This design was run with modified .lib files in place of the original ASAP7 PDK's. Gate delays, capacitances and power were changed (see the excerpt below), so these are not the results of the original ASAP7. The PDK's .lef, .gds and wire RC files are unchanged.

$ cat src/rtl/audio_out_interface.sv
// ---------------------------------------------------------------------------
// audio_out_interface
// Avalon-MM slave that buffers CPU-written audio samples in a DEPTH-entry
// first-word-fall-through FIFO and streams them to the output shifter over a
// valid/ready handshake. A level interrupt requests more samples when the FIFO
// level drops to or below a programmable threshold.
//
// Ports
//   clk           system clock
//   rst           asynchronous reset, active-low
//   chipselect    bus select, qualifies every access
//   address[1:0]  register select (0 data, 1 status/ctrl, 2 threshold, 3 depth)
//   read, write   bus strobes
//   writedata     bus write data
//   read_data     registered bus read data (1-cycle latency, holds otherwise)
//   irq           registered low-watermark interrupt, level sensitive
//   source_valid  FIFO not empty
//   source_data   FIFO head sample
//   source_ready  shifter takes the head sample this cycle
// ---------------------------------------------------------------------------
module audio_out_interface #(
    parameter int DATA_SIZE = 28,
    parameter int DEPTH     = 16
) (
    input  logic                 clk,
    input  logic                 rst,
    input  logic                 chipselect,
    input  logic [1:0]           address,
    input  logic                 read,
    input  logic                 write,
    input  logic [31:0]          writedata,
    output logic [31:0]          read_data,
    output logic                 irq,
    output logic                 source_valid,
    output logic [DATA_SIZE-1:0] source_data,
    input  logic                 source_ready
);

    localparam int              AW      = $clog2(DEPTH);
    localparam int              LW      = AW + 1;
    localparam logic [AW-1:0]   PTR_ONE = AW'(1);
    localparam logic [LW-1:0]   LVL_ONE = LW'(1);
    localparam logic [LW-1:0]   LVL_MAX = LW'(DEPTH);
    localparam logic [7:0]      DEPTH_B = 8'(DEPTH);
    localparam logic [31:0]     DEPTH_W = 32'(DEPTH);

    logic [DATA_SIZE-1:0] mem_q [DEPTH];
    logic [AW-1:0]        wr_ptr_q, wr_ptr_d;
    logic [AW-1:0]        rd_ptr_q, rd_ptr_d;
    logic [LW-1:0]        level_q, level_d;
    logic                 overflow_q, overflow_d;
    logic                 underflow_q, underflow_d;
    logic                 irq_en_q, irq_en_d;
    logic [7:0]           threshold_q, threshold_d;
    logic                 irq_q, irq_d;
    logic [31:0]          read_data_q, read_data_d;

    logic        empty_s, full_s;
    logic        push_req_s, push_s, pop_s;
    logic        ctrl_wr_s, thr_wr_s, rd_s;
    logic [31:0] status_s, rd_mux_s;
    logic        unused_ok_s;

    assign empty_s    = (level_q == {LW{1'b0}});
    assign full_s     = (level_q == LVL_MAX);
    assign push_req_s = chipselect && write && (address == 2'd0);
    // Fullness is judged on the current level, so a push on full is dropped
    // even when the shifter pops in the same cycle.
    assign push_s     = push_req_s && !full_s;
    assign pop_s      = !empty_s && source_ready;
    assign ctrl_wr_s  = chipselect && write && (address == 2'd1);
    assign thr_wr_s   = chipselect && write && (address == 2'd2);
    assign rd_s       = chipselect && read;
    assign status_s   = {16'h0000, 8'(level_q), 3'b000, irq_en_q, underflow_q,
                         overflow_q, full_s, empty_s};

    assign source_valid = !empty_s;
    assign source_data  = mem_q[rd_ptr_q];
    assign read_data    = read_data_q;
    assign irq          = irq_q;
    assign unused_ok_s  = ^writedata;

    // Next-state logic for FIFO bookkeeping, sticky flags, control and bus read.
    always_comb begin
        wr_ptr_d    = wr_ptr_q;
        rd_ptr_d    = rd_ptr_q;
        level_d     = level_q;
        overflow_d  = overflow_q;
        underflow_d = underflow_q;
        irq_en_d    = irq_en_q;
        threshold_d = threshold_q;
        rd_mux_s    = 32'h0000_0000;
        read_data_d = read_data_q;

        if (push_s) begin
            wr_ptr_d = wr_ptr_q + PTR_ONE;
        end else begin
            wr_ptr_d = wr_ptr_q;
        end

        if (pop_s) begin
            rd_ptr_d = rd_ptr_q + PTR_ONE;
        end else begin
            rd_ptr_d = rd_ptr_q;
        end

        case ({push_s, pop_s})
            2'b10:   level_d = level_q + LVL_ONE;
            2'b01:   level_d = level_q - LVL_ONE;
            default: level_d = level_q;
        endcase

        // Sticky flags: a set event in the same cycle as a clear wins.
        if (push_req_s && full_s) begin
            overflow_d = 1'b1;
        end else if (ctrl_wr_s && writedata[1]) begin
            overflow_d = 1'b0;
        end else begin
            overflow_d = overflow_q;
        end

        if (source_ready && empty_s) begin
            underflow_d = 1'b1;
        end else if (ctrl_wr_s && writedata[2]) begin
            underflow_d = 1'b0;
        end else begin
            underflow_d = underflow_q;
        end

        if (ctrl_wr_s) begin
            irq_en_d = writedata[0];
        end else begin
            irq_en_d = irq_en_q;
        end

        if (thr_wr_s) begin
            if (writedata[7:0] > DEPTH_B) begin
                threshold_d = DEPTH_B;
            end else begin
                threshold_d = writedata[7:0];
            end
        end else begin
            threshold_d = threshold_q;
        end

        // Status is sampled from current registers, so a same-cycle write to
        // the control register is not yet visible in the returned value.
        case (address)
            2'd0:    rd_mux_s = 32'h0000_0000;
            2'd1:    rd_mux_s = status_s;
            2'd2:    rd_mux_s = {24'h00_0000, threshold_q};
            2'd3:    rd_mux_s = DEPTH_W;
            default: rd_mux_s = 32'h0000_0000;
        endcase

        if (rd_s) begin
            read_data_d = rd_mux_s;
        end else begin
            read_data_d = read_data_q;
        end
    end

    // Interrupt request from the registered level, enable and threshold.
    always_comb begin
        irq_d = 1'b0;
        if (irq_en_q && (8'(level_q) <= threshold_q)) begin
            irq_d = 1'b1;
        end else begin
            irq_d = 1'b0;
        end
    end

    // Control/status state registers with asynchronous active-low reset.
    always_ff @(posedge clk or negedge rst) begin
        if (!rst) begin
            wr_ptr_q    <= {AW{1'b0}};
            rd_ptr_q    <= {AW{1'b0}};
            level_q     <= {LW{1'b0}};
            overflow_q  <= 1'b0;
            underflow_q <= 1'b0;
            irq_en_q    <= 1'b0;
            threshold_q <= 8'(DEPTH / 2);
            irq_q       <= 1'b0;
            read_data_q <= 32'h0000_0000;
        end else begin
            wr_ptr_q    <= wr_ptr_d;
            rd_ptr_q    <= rd_ptr_d;
            level_q     <= level_d;
            overflow_q  <= overflow_d;
            underflow_q <= underflow_d;
            irq_en_q    <= irq_en_d;
            threshold_q <= threshold_d;
            irq_q       <= irq_d;
            read_data_q <= read_data_d;
        end
    end

    // Sample storage; contents are don't-care while the level marks them empty.
    always_ff @(posedge clk) begin
        if (push_s) begin
            mem_q[wr_ptr_q] <= writedata[DATA_SIZE-1:0];
        end
    end

endmodule

$ cat config.mk
export PLATFORM = asap7
export DESIGN_NAME = audio_out_interface
export DESIGN_NICKNAME = d
export VERILOG_FILES = /design/src/rtl/audio_out_interface.sv
export SDC_FILE = /design/constraint.sdc
export NUM_CORES = 1
export LEC_CHECK = 0
export BUFFER_PORTS_ARGS = -buffer_cell BUFx2_ASAP7_75t_R
export CAP_MARGIN = 20
export CELL_PAD_IN_SITES_DETAIL_PLACEMENT = 0
export CELL_PAD_IN_SITES_GLOBAL_PLACEMENT = 2
export CORE_MARGIN = 1.2
export CORE_UTILIZATION = 37
export CORNER = WC
export CTS_CLUSTER_SIZE = 16
export DETAILED_ROUTE_END_ITERATION = 6
export PLACE_DENSITY = 0.77
export SYNTH_ARGS = -nofsm -noshare
export SYNTH_HDL_FRONTEND = slang
export SYNTH_SLANG_ARGS = --single-unit
export TNS_END_PERCENT = 20
export WC_NLDM_LIB_FILES = /design/modified/asap7sc7p5t_AO_RVT_SS_nldm_211120.lib /design/modified/asap7sc7p5t_INVBUF_RVT_SS_nldm_220122.lib /design/modified/asap7sc7p5t_OA_RVT_SS_nldm_211120.lib /design/modified/asap7sc7p5t_SIMPLE_RVT_SS_nldm_211120.lib /design/modified/asap7sc7p5t_SEQ_RVT_SS_nldm_220123.lib
$ cat constraint.sdc
# times in ps, capacitances in fF
create_clock -name clk -period 589 [get_ports clk]
set_input_delay 117.8 -clock clk [delete_from_list [all_inputs] [get_ports clk]]
set_output_delay 117.8 -clock clk [all_outputs]
set_load 2 [all_outputs]
$ cat asap7_excerpts/config.mk
# From asap7/config.mk (excerpt)
# The design's config.mk overrides what is set with ?=.
export DONT_USE_CELLS          = *x1p*_ASAP7* *xp*_ASAP7*
export DONT_USE_CELLS          += SDF* ICG*
export MIN_ROUTING_LAYER       ?= M2
export MIN_CLK_ROUTING_LAYER   ?= M4
export MAX_ROUTING_LAYER       ?= M7
$ cat asap7_excerpts/tech.lef
# From asap7/lef/asap7_tech_1x_201209.lef (excerpt)
LAYER M1
  TYPE ROUTING ;
  DIRECTION VERTICAL ;
  PITCH 0.036 ;
  WIDTH 0.018 ;
END M1
LAYER M2
  TYPE ROUTING ;
  DIRECTION HORIZONTAL ;
  WIDTH 0.018 ;
  PITCH 0.045 0.036 ;
END M2
LAYER M3
  TYPE ROUTING ;
  DIRECTION VERTICAL ;
  PITCH 0.036 ;
  WIDTH 0.018 ;
END M3
LAYER M4
  TYPE ROUTING ;
  DIRECTION HORIZONTAL ;
  PITCH 0.048 ;
  WIDTH 0.024 ;
END M4
LAYER M5
  TYPE ROUTING ;
  DIRECTION VERTICAL ;
  PITCH 0.048 ;
  WIDTH 0.024 ;
END M5
LAYER M6
  TYPE ROUTING ;
  DIRECTION HORIZONTAL ;
  PITCH 0.064 ;
  WIDTH 0.032 ;
END M6
LAYER M7
  TYPE ROUTING ;
  DIRECTION VERTICAL ;
  PITCH 0.064 ;
  WIDTH 0.032 ;
  TYPE ROUTING ;
  DIRECTION VERTICAL ;
END M7
# From asap7/lef/asap7sc7p5t_28_R_1x_220121a.lef (excerpt)
SITE asap7sc7p5t
  CLASS CORE ;
  SIZE 0.054 BY 0.270 ;
END asap7sc7p5t
$ cat asap7_excerpts/setRC.tcl
# From asap7/setRC.tcl (excerpt)
# Resistance in kohm and capacitance in fF, per um of wire. Final timing uses extracted values instead.
set_layer_rc -layer M2 -resistance 4.62311E-02 -capacitance 1.84542E-01
set_layer_rc -layer M3 -resistance 3.63251E-02 -capacitance 1.53955E-01
set_layer_rc -layer M4 -resistance 2.03083E-02 -capacitance 1.89434E-01
set_layer_rc -layer M5 -resistance 1.93005E-02 -capacitance 1.71593E-01
set_layer_rc -layer M6 -resistance 1.18619E-02 -capacitance 1.76146E-01
set_layer_rc -layer M7 -resistance 1.25311E-02 -capacitance 1.47030E-01
set_wire_rc -signal -resistance 3.23151E-02 -capacitance 1.73323E-01
set_wire_rc -clock -resistance 5.13971E-02 -capacitance 1.44549E-01
$ cat asap7_excerpts/modified/cells.lib
/* modified .lib: these are not the original PDK's values */
/* Excerpt of the modified library that the flow read. Cells: for some kinds of gate, the type with
   the most instances after synthesis of the first run. Some cells of the worst setup path after
   synthesis of the first run are included. Delay tables are given for some arcs of that path, cut
   to the rows and columns near its slews and loads. Further tables are examples, with their first
   few index points only. Units and nominal conditions, the same in each file, are given once. Other
   cells, attributes and tables are omitted. */
/* /design/modified/asap7sc7p5t_AO_RVT_SS_nldm_211120.lib (modified) */
library (asap7sc7p5t_AO_RVT_SS_nldm_211120) {
  delay_model : table_lookup;
  capacitive_load_unit (1,ff);
  leakage_power_unit : "1pW";
  time_unit : "1ps";
  voltage_unit : "1V";
  nom_voltage : 0.63;
  lu_table_template (delay_template_7x7_x1) {
    variable_1 : input_net_transition;
    variable_2 : total_output_net_capacitance;
  }
  power_lut_template (power_template_7x7_x1) {
    variable_1 : input_transition_time;
    variable_2 : total_output_net_capacitance;
  }
  cell (AO21x1_ASAP7_75t_R) {
    area : 0.08748;
    leakage_power () {
      value : 1292.41;
    }
    pin (Y) {
      direction : output;
      function : "(A1 * A2) + (B)";
      timing () {
        related_pin : "A1";
        timing_sense : positive_unate;
        timing_type : combinational;
        cell_fall (delay_template_7x7_x1) {
          index_1 ("40, 80, 160");
          index_2 ("0.72, 1.44");
          values ( \
            "39.1401, 43.691", \
            "47.8296, 52.5864", \
            "59.4345, 64.4942" \
          );
        }
      }
      timing () {
        related_pin : "A2";
        timing_sense : positive_unate;
        timing_type : combinational;
        cell_fall (delay_template_7x7_x1) {
          index_1 ("5, 10, 20");
          index_2 ("0.72, 1.44, 2.88");
          values ( \
            "28.106, 32.5862, 40.294", \
            "29.2171, 33.7111, 41.4389", \
            "32.0474, 36.5308, 44.2787" \
          );
        }
      }
      internal_power () {
        related_pin : "B";
        when : "(!A1 * !A2)";
        rise_power (power_template_7x7_x1) {
          index_1 ("5, 10");
          index_2 ("0.72, 1.44");
          values ( \
            "0.118071, 0.121945", \
            "0.114651, 0.118674" \
          );
        }
      }
    }
    pin (A1) {
      direction : input;
      capacitance : 0.499071;
    }
    pin (A2) {
      direction : input;
      capacitance : 0.512404;
    }
    pin (B) {
      direction : input;
      capacitance : 0.513267;
    }
  }
}
/* /design/modified/asap7sc7p5t_INVBUF_RVT_SS_nldm_220122.lib (modified) */
library (asap7sc7p5t_INVBUF_RVT_SS_nldm_211120) {
  lu_table_template (delay_template_7x7_x1) {
    variable_1 : input_net_transition;
    variable_2 : total_output_net_capacitance;
  }
  cell (BUFx2_ASAP7_75t_R) {
    area : 0.0729;
    leakage_power () {
      value : 2017.91;
    }
    pin (Y) {
      direction : output;
      function : "A";
      timing () {
        related_pin : "A";
        timing_sense : positive_unate;
        timing_type : combinational;
        cell_fall (delay_template_7x7_x1) {
          index_1 ("20, 40, 80, 160");
          index_2 ("1.44, 2.88, 5.76, 11.52");
          values ( \
            "45.8122, 52.2737, 63.255, 83.4128", \
            "55.585, 62.0572, 72.9949, 92.9436", \
            "71.0097, 77.9109, 89.2694, 109.537", \
            "91.1766, 98.8176, 110.772, 131.561" \
          );
        }
      }
    }
    pin (A) {
      direction : input;
      capacitance : 0.34442;
    }
  }
  cell (INVx1_ASAP7_75t_R) {
    area : 0.04374;
    leakage_power () {
      value : 792.017;
    }
    pin (Y) {
      direction : output;
      function : "!A";
      timing () {
        related_pin : "A";
        timing_sense : negative_unate;
        timing_type : combinational;
        cell_rise (delay_template_7x7_x1) {
          index_1 ("5, 10");
          index_2 ("0.72, 1.44, 2.88");
          values ( \
            "14.1092, 20.7651, 33.9078", \
            "16.6218, 23.3236, 36.4814" \
          );
        }
      }
    }
    pin (A) {
      direction : input;
      capacitance : 0.520889;
    }
  }
}
/* /design/modified/asap7sc7p5t_OA_RVT_SS_nldm_211120.lib (modified) */
library (asap7sc7p5t_OA_RVT_SS_nldm_211120) {
  lu_table_template (delay_template_7x7_x1) {
    variable_1 : input_net_transition;
    variable_2 : total_output_net_capacitance;
  }
  cell (OA211x2_ASAP7_75t_R) {
    area : 0.11664;
    leakage_power () {
      value : 1840.67;
    }
    pin (Y) {
      direction : output;
      function : "(A1 * B * C) + (A2 * B * C)";
      timing () {
        related_pin : "A1";
        timing_sense : positive_unate;
        timing_type : combinational;
        cell_rise (delay_template_7x7_x1) {
          index_1 ("5, 10");
          index_2 ("1.44, 2.88, 5.76");
          values ( \
            "52.9675, 62.1018, 77.3919", \
            "54.91, 64.0219, 79.3304" \
          );
        }
      }
    }
    pin (A1) {
      direction : input;
      capacitance : 0.339388;
    }
    pin (A2) {
      direction : input;
      capacitance : 0.361052;
    }
    pin (B) {
      direction : input;
      capacitance : 0.273706;
    }
    pin (C) {
      direction : input;
      capacitance : 0.281367;
    }
  }
}
/* /design/modified/asap7sc7p5t_SIMPLE_RVT_SS_nldm_211120.lib (modified) */
library (asap7sc7p5t_SIMPLE_RVT_SS_nldm_211120) {
  lu_table_template (delay_template_7x7_x1) {
    variable_1 : input_net_transition;
    variable_2 : total_output_net_capacitance;
  }
  power_lut_template (power_template_7x7_x1) {
    variable_1 : input_transition_time;
    variable_2 : total_output_net_capacitance;
  }
  cell (AND2x2_ASAP7_75t_R) {
    area : 0.08748;
    leakage_power () {
      value : 1603.51;
    }
    pin (Y) {
      direction : output;
      function : "(A * B)";
      timing () {
        related_pin : "A";
        timing_sense : positive_unate;
        timing_type : combinational;
        cell_rise (delay_template_7x7_x1) {
          index_1 ("5, 10, 20");
          index_2 ("1.44, 2.88");
          values ( \
            "38.8143, 46.597", \
            "40.7702, 48.5491", \
            "44.3635, 52.1181" \
          );
        }
      }
    }
    pin (A) {
      direction : input;
      capacitance : 0.304297;
    }
    pin (B) {
      direction : input;
      capacitance : 0.333464;
    }
  }
  cell (FAx1_ASAP7_75t_R) {
    area : 0.20412;
    leakage_power () {
      value : 2414.22;
    }
    pin (CON) {
      direction : output;
      function : "(!A * !B) + (!A * !CI) + (!B * !CI)";
      timing () {
        related_pin : "A";
        timing_sense : negative_unate;
        timing_type : combinational;
        cell_rise (delay_template_7x7_x1) {
          index_1 ("5, 10, 20");
          index_2 ("0.72, 1.44, 2.88");
          values ( \
            "26.1217, 34.4783, 51.0511", \
            "27.6475, 36.0297, 52.6422", \
            "30.3428, 38.7547, 55.3516" \
          );
        }
      }
    }
    pin (SN) {
      direction : output;
      function : "(A * B * !CI) + (A * !B * CI) + (!A * B * CI) + (!A * !B * !CI)";
    }
    pin (A) {
      direction : input;
      capacitance : 1.71505;
    }
    pin (B) {
      direction : input;
      capacitance : 1.87657;
    }
    pin (CI) {
      direction : input;
      capacitance : 1.42402;
    }
  }
  cell (NAND2x1_ASAP7_75t_R) {
    area : 0.08748;
    leakage_power () {
      value : 1091.29;
    }
    pin (Y) {
      direction : output;
      function : "(!A) + (!B)";
      timing () {
        related_pin : "A";
        timing_sense : negative_unate;
        timing_type : combinational;
        cell_rise (delay_template_7x7_x1) {
          index_1 ("5, 10, 20");
          index_2 ("0.72, 1.44");
          values ( \
            "14.6433, 19.2865", \
            "16.2518, 20.9348", \
            "19.7125, 24.3672" \
          );
        }
      }
      internal_power () {
        related_pin : "B";
        rise_power (power_template_7x7_x1) {
          index_1 ("5, 10");
          index_2 ("0.72, 1.44");
          values ( \
            "0.142447, 0.146903", \
            "0.136597, 0.142176" \
          );
        }
      }
    }
    pin (A) {
      direction : input;
      capacitance : 0.675176;
    }
    pin (B) {
      direction : input;
      capacitance : 0.674844;
    }
  }
  cell (NOR2x1_ASAP7_75t_R) {
    area : 0.08748;
    leakage_power () {
      value : 1460.73;
    }
    pin (Y) {
      direction : output;
      function : "(!A * !B)";
      timing () {
        related_pin : "A";
        timing_sense : negative_unate;
        timing_type : combinational;
        cell_rise (delay_template_7x7_x1) {
          index_1 ("5, 10, 20");
          index_2 ("0.72, 1.44");
          values ( \
            "17.5703, 23.4294", \
            "19.6268, 25.5294", \
            "23.1868, 29.1335" \
          );
        }
      }
    }
    pin (A) {
      direction : input;
      capacitance : 0.808576;
    }
    pin (B) {
      direction : input;
      capacitance : 0.821862;
    }
  }
  cell (OR3x1_ASAP7_75t_R) {
    area : 0.08748;
    leakage_power () {
      value : 1550.24;
    }
    pin (Y) {
      direction : output;
      function : "(A) + (B) + (C)";
      timing () {
        related_pin : "A";
        timing_sense : positive_unate;
        timing_type : combinational;
        cell_rise (delay_template_7x7_x1) {
          index_1 ("5, 10");
          index_2 ("0.72, 1.44, 2.88");
          values ( \
            "18.4808, 23.1626, 32.134", \
            "20.1562, 24.861, 33.8747" \
          );
        }
      }
    }
    pin (A) {
      direction : input;
      capacitance : 0.488769;
    }
    pin (B) {
      direction : input;
      capacitance : 0.454704;
    }
    pin (C) {
      direction : input;
      capacitance : 0.455167;
    }
  }
  cell (TIEHIx1_ASAP7_75t_R) {
    area : 0.04374;
    leakage_power () {
      value : 1.00438;
    }
    pin (H) {
      direction : output;
      function : "1";
    }
  }
  cell (XNOR2x2_ASAP7_75t_R) {
    area : 0.16038;
    leakage_power () {
      value : 4362.35;
    }
    pin (Y) {
      direction : output;
      function : "(A * B) + (!A * !B)";
      timing () {
        related_pin : "A";
        timing_sense : positive_unate;
        timing_type : combinational;
        when : "B";
        cell_rise (delay_template_7x7_x1) {
          index_1 ("5, 10, 20");
          index_2 ("1.44, 2.88, 5.76");
          values ( \
            "39.6379, 46.953, 59.5924", \
            "41.2829, 48.6006, 61.2412", \
            "44.525, 51.8294, 64.4739" \
          );
        }
      }
    }
    pin (A) {
      direction : input;
      capacitance : 0.893169;
    }
    pin (B) {
      direction : input;
      capacitance : 0.850203;
    }
  }
}
/* /design/modified/asap7sc7p5t_SEQ_RVT_SS_nldm_220123.lib (modified) */
library (asap7sc7p5t_SEQ_RVT_SS_nldm_220123) {
  lu_table_template (delay_template_7x7) {
    variable_1 : input_net_transition;
    variable_2 : total_output_net_capacitance;
  }
  power_lut_template (passive_power_template_7x1) {
    variable_1 : input_transition_time;
  }
  cell (DFFASRHQNx1_ASAP7_75t_R) {
    area : 0.37908;
    pin (QN) {
      direction : output;
      function : "IQN";
      timing () {
        related_pin : "CLK";
        timing_sense : non_unate;
        timing_type : rising_edge;
        cell_fall (delay_template_7x7) {
          index_1 ("5, 10, 20");
          index_2 ("0.72, 1.44");
          values ( \
            "75.5246, 84.3165", \
            "77.2468, 86.0585", \
            "80.7263, 89.5159" \
          );
        }
      }
    }
    pin (CLK) {
      direction : input;
      capacitance : 0.403603;
    }
    pin (D) {
      direction : input;
      capacitance : 0.490864;
    }
    pin (RESETN) {
      direction : input;
      capacitance : 0.654743;
    }
    pin (SETN) {
      direction : input;
      capacitance : 0.954561;
    }
    ff (IQN,IQNN) {
      clear : "!SETN";
      clocked_on : "CLK";
      next_state : "!D";
      preset : "!RESETN";
    }
  }
  cell (DFFHQNx1_ASAP7_75t_R) {
    area : 0.2916;
    leakage_power () {
      value : 2424.14;
    }
    pin (QN) {
      direction : output;
      function : "IQN";
    }
    pin (CLK) {
      direction : input;
      capacitance : 0.415373;
      internal_power () {
        when : "(!D * !QN)";
        fall_power (passive_power_template_7x1) {
          index_1 ("5, 10, 20");
          values ( \
            "0.464841, 0.462675, 0.458455" \
          );
        }
      }
    }
    pin (D) {
      direction : input;
      capacitance : 0.487995;
    }
    ff (IQN,IQNN) {
      clocked_on : "CLK";
      next_state : "!D";
    }
  }
}
Results with the modified .lib:
; ---- The excerpt's cells in the synthesized netlist of the first run
[synth_cells_by_type]
columns = cell_type, count, total_area_um2
row1 = DFFHQNx1, 448, 130.637
row2 = AO21x1, 362, 31.668
row3 = NAND2x1, 361, 31.580
row4 = BUFx2, 295, 21.506
row5 = INVx1, 229, 10.016
row6 = NOR2x1, 216, 18.896
row7 = OA211x2, 201, 23.445
row8 = AND2x2, 89, 7.786
row9 = OR3x1, 72, 6.299
row10 = DFFASRHQNx1, 32, 12.131
row11 = XNOR2x2, 11, 1.764
row12 = FAx1, 1, 0.204
row13 = TIEHIx1, 1, 0.044
row14 = other types (24), 457, 48.814
row15 = total, 2775, 344.788

; ---- Cell delays on the worst setup path before layout of the first run
; OpenSTA, ideal clock, no wires.
[synth_path_start]
path_kind = register to output
launch_clock_arrival_ps = 0.0
[synth_arcs]
columns = cell_type, arc, edges, input_transition_ps, load_fF, cell_delay_ps, out_arrival_ps
row1 = DFFASRHQNx1, CLK -> QN, rise -> fall, 0.0, 0.34, 69.2, 69.2
row2 = BUFx2, A -> Y, fall -> fall, 28.1, 2.24, 53.4, 122.6
row3 = BUFx2, A -> Y, fall -> fall, 26.4, 3.44, 57.5, 180.1
row4 = BUFx2, A -> Y, fall -> fall, 34.2, 5.34, 68.6, 248.7
row5 = BUFx2, A -> Y, fall -> fall, 46.8, 4.85, 72.3, 321.0
row6 = BUFx2, A -> Y, fall -> fall, 44.2, 5.19, 72.5, 393.5
row7 = AO21x1, A1 -> Y, fall -> fall, 46.2, 0.51, 39.2, 432.7
row8 = AO21x1, A2 -> Y, fall -> fall, 13.8, 0.51, 29.0, 461.7
row9 = AO21x1, A2 -> Y, fall -> fall, 13.8, 2.00, 37.8, 499.5
[synth_capture]
t_arrival_ps = 499.5
required_ps = 471.2
path_slack_ps = -28.3

Results with the modified .lib:
==> out/metrics.csv, run 1 <==
metric,value,unit
required_time_of_the_critical_path,471,ps
clockBufferDepth,3,
drt_first_pass_iters,4,
crit_path_max_fanout,27,
final_max_slew_viol_count,0,
timing.final.crit_share,142,%
synth_cells,2775,
replace_congestion,0.541,
violations_in_the_final_reports,negative setup slack,
synth_top_cells_by_area,"DFFHQNx1_ASAP7_75t_R, AO21x1_ASAP7_75t_R, NAND2x1_ASAP7_75t_R",
cp_cell_sequence,BUFx6f -> BUFx12f -> BUFx12f -> NAND2x1 -> OA211x2 -> OR3x1 -> OA21x2 -> AO21x1 -> BUFx6f,
place.detailed.hpwl,5090,um
placement.cell_area,345,um^2
postLayoutCellArea,369,um^2
async_flop_share,6.67,%
grt_setup_unrepaired,yes,
cts.root.buffer_cell,BUFx8_ASAP7_75t_R,
most_frequently_used_flop_master_after_synthesis,DFFHQNx1_ASAP7_75t_R,
setup_viol,28,
numPortBuffers,75,
gr-usage-all-layers,8.67,%
critPathArrivalTime,719,ps
crit_type,flop to primary output,
comb_power_share,46.9,%
numCtsBuffers,39,
timing.critical_path.max_delay_family,buffers and inverters,
grt_first_pass_wirelength,11800,um
m4_length,660,um
clkSinkCount,480,
cell_internal_pwr,3230,uW
critPathMaxStageDelay,102,ps
rows,112,
final-instance-count-excl-fill,2995,
min-delay-path-class,primary input to flop,
routed_wire_length_per_instance,2.70,um
start_kind,flop,
final_hold_viol_count,0,
maxClockFrequency,1.20,GHz
slew_headroom,34.1,%
p_switching,1090,uW
clk_transition_reported_paths,27,ps
dpl.cell_count,2907,
syn-cell-area,345,um^2
run_status,"finished, violations left",
h-tree-depth,2,
clock_power_share,20.0,%
final_layout_size_suffix_gt1_share,29.7,%
clk-insertion-delay-late,181,ps
via_count,22700,
critical_path.endpoint_type,primary output,
synth_area_per_cell,0.124,um^2
die_width,32.9,um
floorplan.die.height,32.9,um
design.die.area,1080,um^2
fill_cells,4336,
yosysMostFrequentCell,DFFHQNx1_ASAP7_75t_R,
core_region_area,921,um^2
starting_density,37.4,%
detail-route-antenna-nets,0,
grt_pass1_vias,20300,
insertedDiodeCount,0,
tightest_slew,211,ps
critPathBufInv,4,
power.switching_fraction,25.2,%
synth_commonest_cells,"DFFHQNx1_ASAP7_75t_R, AO21x1_ASAP7_75t_R, NAND2x1_ASAP7_75t_R, BUFx2_ASAP7_75t_R, INVx1_ASAP7_75t_R",
ioPinCount,102,
routed_via_density,7.59,
skew,16.4,ps
layout-area-overhead-vs-synth,6.93,%
p_leak,4.13,uW
detail_route.iter0.violations,519,
cts_tree,done,
synth_warnings,1,
yosys_reg_bits,480,
hold-worst-slack,13.3,ps
power.sequential.fraction,33.1,%
synth_top_area_cell,DFFHQNx1_ASAP7_75t_R,
p_per_area,11700,nW/um^2
grt_max_degree,45,
max-cap-violations,0,
vdd_ir_drop_max,3.72,mV
route.detailed.drc,0,
gr-total-overflow,0,
fin_ws,-248,ps
post_synth_num_cell_types,37,
routed-wl-m3,3830,um
route.layer.m2.wl,3430,um
layout.nets,2726,
cp_slowest_cell,DFFASRHQNx1_ASAP7_75t_R,
routed_wirelength,8090,um
detailedPlace.worstSlack,-83.4,ps
synthDominantCellAreaShare,37.9,%
ys_seq_area_share,41.4,%
fin_crit,837,ps
-- registers in the layout, indices dropped and copies added (netlist names) --
name	cells
irq_en_q	1
mem_q	448
overflow_q	1
irq	1
level_q	5
read_data	10
rd_ptr_q	4
wr_ptr_q	4
threshold_q	5
underflow_q	1
-- worst paths after layout --
kind,startpoint,end,slack (ps),depth (start not counted)
setup / recovery,rd_ptr_q[0],source_data[7],-248,9
min in group asynchronous,rst,read_data[11],17,2
hold / removal,read,read_data[4],13,3
setup reg to reg,level_q[3],mem_q[0][10],26,7
hold reg to reg,mem_q[6][6],mem_q[6][6],76,1
max in group asynchronous,rst,read_data[1],424,3
-- metrics by stage --
step | util (%) | power [uW] | setup TNS [ps]
2_1_floorplan | - | 3040 | -1.36
3_3_place_gp | 37.5 | 3290 | -1738
3_5_place_dp | 37.5 | 3290 | -1789
4_1_cts | 39.6 | 4220 | -6944
5_1_grt | 40.0 | 4450 | -7476
6_report | 40.0 | 4320 | -6465
-- cell usage in the layout (no fill, tap or decap), types with 6 or more instances in the layout --
cell type and n:
AND2x2_ASAP7_75t_R 88, AND3x1_ASAP7_75t_R 35, AND4x1_ASAP7_75t_R 32, AO21x1_ASAP7_75t_R 359
AO21x2_ASAP7_75t_R 23, AOI21x1_ASAP7_75t_R 8, BUFx10_ASAP7_75t_R 7, BUFx12f_ASAP7_75t_R 22
BUFx16f_ASAP7_75t_R 36, BUFx2_ASAP7_75t_R 57, BUFx3_ASAP7_75t_R 6, BUFx6f_ASAP7_75t_R 140
DFFASRHQNx1_ASAP7_75t_R 32, DFFHQNx1_ASAP7_75t_R 448, INVx1_ASAP7_75t_R 225, INVx3_ASAP7_75t_R 10
NAND2x1_ASAP7_75t_R 359, NOR2x1_ASAP7_75t_R 215, OA211x2_ASAP7_75t_R 201, OA21x2_ASAP7_75t_R 170
OAI21x1_ASAP7_75t_R 48, OR2x2_ASAP7_75t_R 12, OR3x1_ASAP7_75t_R 72, OR5x1_ASAP7_75t_R 6
TIEHIx1_ASAP7_75t_R 32, TIELOx1_ASAP7_75t_R 22, XNOR2x2_ASAP7_75t_R 11
-- cell families (layout without fill, tap and decap cells) --
family,Yosys count,in the layout,synth area share (%)
other cells,2,54,0.0254
xor+xnor,11,11,0.512
simple gates,831,831,21.3
fa+ha+maj,1,1,0.0592
buf+inv,630,517,12.7
flops,480,480,41.4
compound gates,820,820,24.0
-- metal layers --
metal | GRT usage (%) | share of wire [%] | vias up
M7 | 0 | 0 | -
M6 | 0 | 0 | 0
M5 | 1.30 | 2.0 | 0
M4 | 2.17 | 8.2 | 117
M3 | 17.3 | 47 | 1021
M2 | 21.3 | 42 | 12900
M1 | - | - | 8721
-- repair_timing --
action,CTS,global route
cloned,2,6
hold endpoints to repair,20,0
hold buffers,2,0
endpoints found under the setup margin,29,29
setup buffers,2,6
pin swaps,6,7
resized for setup,39,61
-- power by group through the flow --
stage / combinational (uW) / sequential (uW) / clock, uW
floorplan: 1600 / 1430 / 0
global placement: 1830 / 1460 / 0
detailed placement: 1840 / 1460 / 0
CTS: 1920 / 1430 / 873
global route: 2110 / 1440 / 898
finish: 2030 / 1430 / 864
-- area by class of cell --
type / count / area [um^2] / area share, %
inverters: 229 / 10.3 / 2.79
well taps: 281 / 8.19 / 2.22
multi-input cells: 1663 / 159 / 43.0
flip-flops and latches: 480 / 143 / 38.7
tie cells: 54 / 2.36 / 0.641
clock buffers: 58 / 15.0 / 4.08
repair buffers: 218 / 30.4 / 8.23
clock inverters: 12 / 1.12 / 0.305
-- worst min-delay path, delay by kind of cell --
family / cells / cell delay (ps)
buffers and inverters: 1 / 33
AOI/OAI and AO/OA: 1 / 22
and+or+nand+nor: 1 / 42
No activity file was read; power rests on OpenSTA's default activity.
==> run 2: changes to the inputs <==
--- a/config.mk
+++ b/config.mk
@@ -5,6 +5,7 @@
 export SDC_FILE = /design/constraint.sdc
 export NUM_CORES = 1
 export LEC_CHECK = 0
+export ABC_AREA = 1
 export BUFFER_PORTS_ARGS = -buffer_cell BUFx2_ASAP7_75t_R
 export CAP_MARGIN = 20
 export CELL_PAD_IN_SITES_DETAIL_PLACEMENT = 0
@@ -14,7 +15,7 @@
 export CORNER = WC
 export CTS_CLUSTER_SIZE = 16
 export DETAILED_ROUTE_END_ITERATION = 6
-export PLACE_DENSITY = 0.77
+export PLACE_DENSITY = 0.76
 export SYNTH_ARGS = -nofsm -noshare
 export SYNTH_HDL_FRONTEND = slang
 export SYNTH_SLANG_ARGS = --single-unit
Results with the modified .lib:
==> out/metrics.csv, run 2 <==
metric,value,unit
run_status,"finished, violations left",
violations_in_the_final_reports,negative setup slack,
syn-cell-area,353,um^2
most_frequently_used_flop_master_after_synthesis,DFFHQNx1_ASAP7_75t_R,
h-tree-depth,2,
synth_cells,2801,
insertedDiodeCount,0,
final_cell_mix,"AO21x1_ASAP7_75t_R, DFFHQNx1_ASAP7_75t_R, INVx1_ASAP7_75t_R",
synth_top_cells_by_area,"DFFHQNx1_ASAP7_75t_R, AO21x1_ASAP7_75t_R, NOR2x1_ASAP7_75t_R",
slew_headroom,19.7,%
clk_transition_reported_paths,27,ps
top_register,mem_q,
async_flop_share,6.67,%
layout.nets,2767,
routed-wl-m3,3790,um
ioPinCount,102,
clk-insertion-delay-late,178,ps
route.detailed.drc,0,
routed_wire_length_per_instance,2.69,um
core_region_area,941,um^2
replace_congestion,0.550,
grt_max_degree,41,
max-cap-violations,0,
numPortBuffers,75,
final_layout_size_suffix_gt1_share,19.9,%
cts.root.buffer_cell,BUFx8_ASAP7_75t_R,
fin_crit,819,ps
final-instance-count-excl-fill,3033,
p_leak,4.22,uW
design.die.area,1110,um^2
required_time_of_the_critical_path,471,ps
final_hold_viol_count,0,
synth_warnings,1,
maxClockFrequency,1.22,GHz
m4_length,673,um
critical_path.endpoint_type,primary output,
routed_wirelength,8150,um
rows,113,
largest_register_ff_count,448,
layout.cells.most_common,AO21x1_ASAP7_75t_R,
synth_area_per_cell,0.126,um^2
final_max_slew_viol_count,0,
skew,15.1,ps
route.layer.m2.wl,3510,um
post_synth_num_cell_types,42,
die_width,33.3,um
hold-worst-slack,13.7,ps
crit_type,flop to primary output,
postLayoutCellArea,366,um^2
grt_pass1_vias,20200,
setup_viol,29,
final_core_util,38.9,%
fin_ws,-230,ps
synth_top_area_cell,DFFHQNx1_ASAP7_75t_R,
detail-route-antenna-nets,0,
start_kind,flop,
crit_path_max_fanout,40,
numCtsBuffers,38,
critPathArrivalTime,701,ps
via_count,22800,
dpl.cell_count,2953,
clockBufferDepth,3,
place.detailed.hpwl,5310,um
gr-total-overflow,0,
ys_seq_area_share,40.4,%
clkSinkCount,480,
grt_first_pass_wirelength,11800,um
synthDominantCellAreaShare,37.0,%
detail_route.iter0.violations,506,
yosys_reg_bits,480,
layout-area-overhead-vs-synth,3.49,%
min-delay-path-class,primary input to flop,
gr-usage-all-layers,8.52,%
floorplan.die.height,33.3,um
tightest_slew,257,ps
synth_commonest_cells,"AO21x1_ASAP7_75t_R, DFFHQNx1_ASAP7_75t_R, INVx1_ASAP7_75t_R, NOR2x1_ASAP7_75t_R",
timing.final.crit_share,139,%
grt_setup_unrepaired,yes,
p_per_area,10900,nW/um^2
cts_tree,done,
placement.cell_area,345,um^2
yosysMostFrequentCell,AO21x1_ASAP7_75t_R,
drt_first_pass_iters,4,
vdd_ir_drop_max,3.55,mV
starting_density,37.5,%
routed_via_density,7.50,
run 2: kinds of logic (layout without fill, tap and decap cells):
logic type | Yosys count | after routing | synth area share (%)
simple gates | 652 | 652 | 16.6
compound gates | 866 | 866 | 25.1
xor+xnor | 9 | 9 | 0.409
fa+ha+maj | 1 | 1 | 0.0578
buf+inv | 791 | 688 | 17.4
other cells | 2 | 54 | 0.0248
flops | 480 | 480 | 40.4
run 2: report_power, final:
part           switching [uW]  internal (uW)  leakage [uW]
sequential                100           1280          1.05
combinational             687           1080          2.83
clock                     255            571         0.339
run 2: cell type report:
class	count	area [um^2]
multi-input combinational	1528	149
clock inverter	7	0.583
sequential	480	143
inverter	397	17.8
clock buffer	57	14.4
timing repair buffer	227	30.3
tie	54	2.36
tap	283	8.25
fill	4511	575
run 2: path summary, 6_finish.rpt:
path / start / to / slack (ps) / cells after the start
max: rd_ptr_q[0] / source_data[6] / -230 / 8
min: writedata[0] / irq_en_q / 14 / 2
max reg2reg: level_q[3] / mem_q[14][27] / 19 / 10
min reg2reg: read_data[0] / read_data[0] / 78 / 1
max in group asynchronous: rst / level_q[3] / 430 / 3
min in group asynchronous: rst / read_data[1] / 15 / 2
run 2: repair_timing:
item	CTS	global route
hold buffers	2	2
pin swaps	0	14
setup buffers	2	8
endpoints found under the hold margin	18	6
resized for setup	6	61
endpoints found under the setup margin	29	39
cloned	0	3
run 2: critical path: stages, from the launching register on:
cell                     delay, ps
DFFASRHQNx1_ASAP7_75t_R        119
INVx3_ASAP7_75t_R               38
NOR2x2_ASAP7_75t_R              47
BUFx12f_ASAP7_75t_R             68
AO22x2_ASAP7_75t_R              61
OR3x1_ASAP7_75t_R               42
AND2x2_ASAP7_75t_R              40
AO21x1_ASAP7_75t_R              37
BUFx6f_ASAP7_75t_R              41
run 2: stage by stage:
step,power [uW],setup TNS [ps],worst slack (ps)
6_report,3980,-5650,-230
5_1_grt,4110,-6656,-267
4_1_cts,3880,-6104,-231
3_5_place_dp,3050,-466,-40.0
3_3_place_gp,3050,-414,-40.3
2_1_floorplan,2930,-0.503,-0.503
run 2: per-layer routing:
layer	track usage [%]	part of all wire (%)	up-vias
M4	2.00	8.3	167
M7	0	0	-
M5	1.26	2.0	2
M6	0	0.025	0
M1	-	-	8641
M3	17.0	47	1108
M2	21.2	43	12800
==> run 3: changes to the inputs <==
--- a/config.mk
+++ b/config.mk
@@ -15,7 +15,7 @@
 export CORNER = WC
 export CTS_CLUSTER_SIZE = 16
 export DETAILED_ROUTE_END_ITERATION = 6
-export PLACE_DENSITY = 0.76
+export PLACE_DENSITY_LB_ADDON = 0.3
 export SYNTH_ARGS = -nofsm -noshare
 export SYNTH_HDL_FRONTEND = slang
 export SYNTH_SLANG_ARGS = --single-unit
Results with the modified .lib:
==> out/metrics.csv, run 3 (synthesized netlist as in run 2, its figures left out) <==
metric,value,unit
final_hold_viol_count,0,
crit_type,flop to primary output,
grt_pass1_vias,20300,
routed_wirelength,8620,um
p_switching,1070,uW
core_region_area,941,um^2
power.switching_fraction,26.1,%
via_count,22900,
routed_wire_length_per_instance,2.84,um
timing.rr.end,mem_q[2][13],
grt_setup_unrepaired,yes,
clk_transition_reported_paths,27,ps
violations_in_the_final_reports,negative setup slack,
holdPathEnd,mem_q[9][13],
fin_crit,801,ps
floorplan.die.height,33.3,um
cp_cell_sequence,BUFx6f -> INVx5 -> NOR2x2 -> BUFx12f -> AO22x1 -> OR3x1 -> AND2x2 -> AO21x1 -> BUFx6f,
insertedDiodeCount,0,
top_register,mem_q,
drt_first_pass_iters,4,
final_layout_size_suffix_gt1_share,20.1,%
r2r.worst_path.cells,10,
cts_tree,done,
fin_ws,-212,ps
tightest_slew,242,ps
numPortBuffers,75,
detailedPlace.worstSlack,-70.2,ps
layout.nets,2764,
placement.cell_area,343,um^2
critical_path.reg2reg.startpoint,level_q[3],
critPathMaxStageDelay,93,ps
vdd_ir_drop_max,4.53,mV
cp-startpoint,rd_ptr_q[0],
design.die.area,1110,um^2
start_kind,flop,
h-tree-depth,2,
p_per_area,11200,nW/um^2
max-cap-violations,0,
rows,113,
ff2ff_setup_slack,16,ps
gr-usage-all-layers,9.09,%
p_leak,4.27,uW
power.sequential.fraction,33.6,%
required_time_of_the_critical_path,471,ps
layout.cells.most_common,AO21x1_ASAP7_75t_R,
routed_via_density,7.53,
detail-route-antenna-nets,0,
critical_path.endpoint_type,primary output,
cp_slowest_cell,DFFASRHQNx1_ASAP7_75t_R,
gr-total-overflow,0,
crit_path_max_fanout,39,
postLayoutCellArea,368,um^2
setup_viol,29,
largest_register_ff_count,448,
whs_path_depth,2,
cts.root.buffer_cell,BUFx8_ASAP7_75t_R,
die_width,33.3,um
regArea,143,um^2
critPathArrivalTime,683,ps
place.detailed.hpwl,5290,um
timing.final.crit_share,136,%
grt_first_pass_wirelength,12400,um
clkSinkCount,480,
slew_headroom,24.2,%
maxClockFrequency,1.25,GHz
run_status,"finished, violations left",
layout-area-overhead-vs-synth,4.12,%
final_max_slew_viol_count,0,
skew,16.8,ps
final_cell_mix,"AO21x1_ASAP7_75t_R, DFFHQNx1_ASAP7_75t_R, INVx1_ASAP7_75t_R",
grt_max_degree,47,
cell_internal_pwr,3030,uW
clockBufferDepth,3,
hold_start,writedata[13],
numCtsBuffers,40,
replace_congestion,0.540,
detail_route.iter0.violations,503,
fill_cells,4616,
clock_power_share,22.4,%
ioPinCount,102,
starting_density,37.5,%
clk-insertion-delay-late,182,ps
route.detailed.drc,0,
min-delay-path-class,primary input to flop,
worst_path_most_repeated_cell,BUFx6f_ASAP7_75t_R,
combined_area_of_the_multi_input_logic_cells,149,um^2
comb_power_share,44.0,%
-- run 3: changes by cell type in the layout (fill, tap and decap cells not counted), sizes merged --
cell,delta
INV,+5
BUF,-2
CKINVDC,+1
NOR2,+1
-- run 3: worst max-delay path, delay by kind of cell (launching register included) --
family	cells	cell delay, ps
AO/OA/AOI/OAI	2	87
buffers and inverters	4	187
flip-flops	1	93
AND/OR/NAND/NOR	3	125
-- run 3: area by class of cell --
type	count	share of cell area [%]
Clock buffer	61	4.39
Multi-Input combinational cell	1529	40.6
Sequential cell	480	38.8
Tie cell	54	0.642
Inverter	397	4.83
Tap cell	283	2.24
Clock inverter	13	0.321
Timing Repair Buffer	221	8.13
-- run 3: repair_timing --
action                                  in CTS  in global routing
cloned                                      14                  0
gates resized for setup                    109                  8
endpoints found under the setup margin      29                 50
hold buffers                                 9                  1
pin swaps                                   13                  5
endpoints found under the hold margin       31                  1
setup buffers                                2                  1
-- run 3: how the worst max path moves through the flow --
| stage | endpoint | depth (start not counted) |
|---|---|---|
| 4_1_cts | source_data[26] | 8 |
| 3_3_place_gp | source_data[25] | 9 |
| 5_1_grt | source_data[26] | 8 |
| 6_report | source_data[0] | 9 |
| 3_5_place_dp | source_data[25] | 9 |
| 2_1_floorplan | source_data[11] | 8 |
-- run 3: power by group through the flow --
stage	registers, uW	logic (uW)	clock network, uW
finish	1380	1810	920
global placement	1410	1610	0
detailed placement	1420	1610	0
CTS	1380	1810	929
global route	1400	1890	955
floorplan	1400	1530	0
-- run 3: layer usage --
metal	routed length (um)	GRT usage (%)	vias to the layer above
M7	0	0	-
M6	0	0	0
M5	171	1.39	0
M4	683	2.22	147
M3	4050	18.2	1069
M2	3710	22.4	13000
M1	-	-	8644
-- run 3: metrics by stage --
stage               power, uW  std cells  util [%]  hold WS, ps  setup TNS (ps)
finish                   4110       3038      39.1         12.7           -5600
global route             4240       3038      39.1        0.261           -6543
CTS                      4120       3036      39.0        0.988           -5899
detailed placement       3030       2937      36.5         79.7           -1428
global placement         3020       2937      36.5         78.6           -1203
floorplan                2930       2853         -         74.6          -0.503
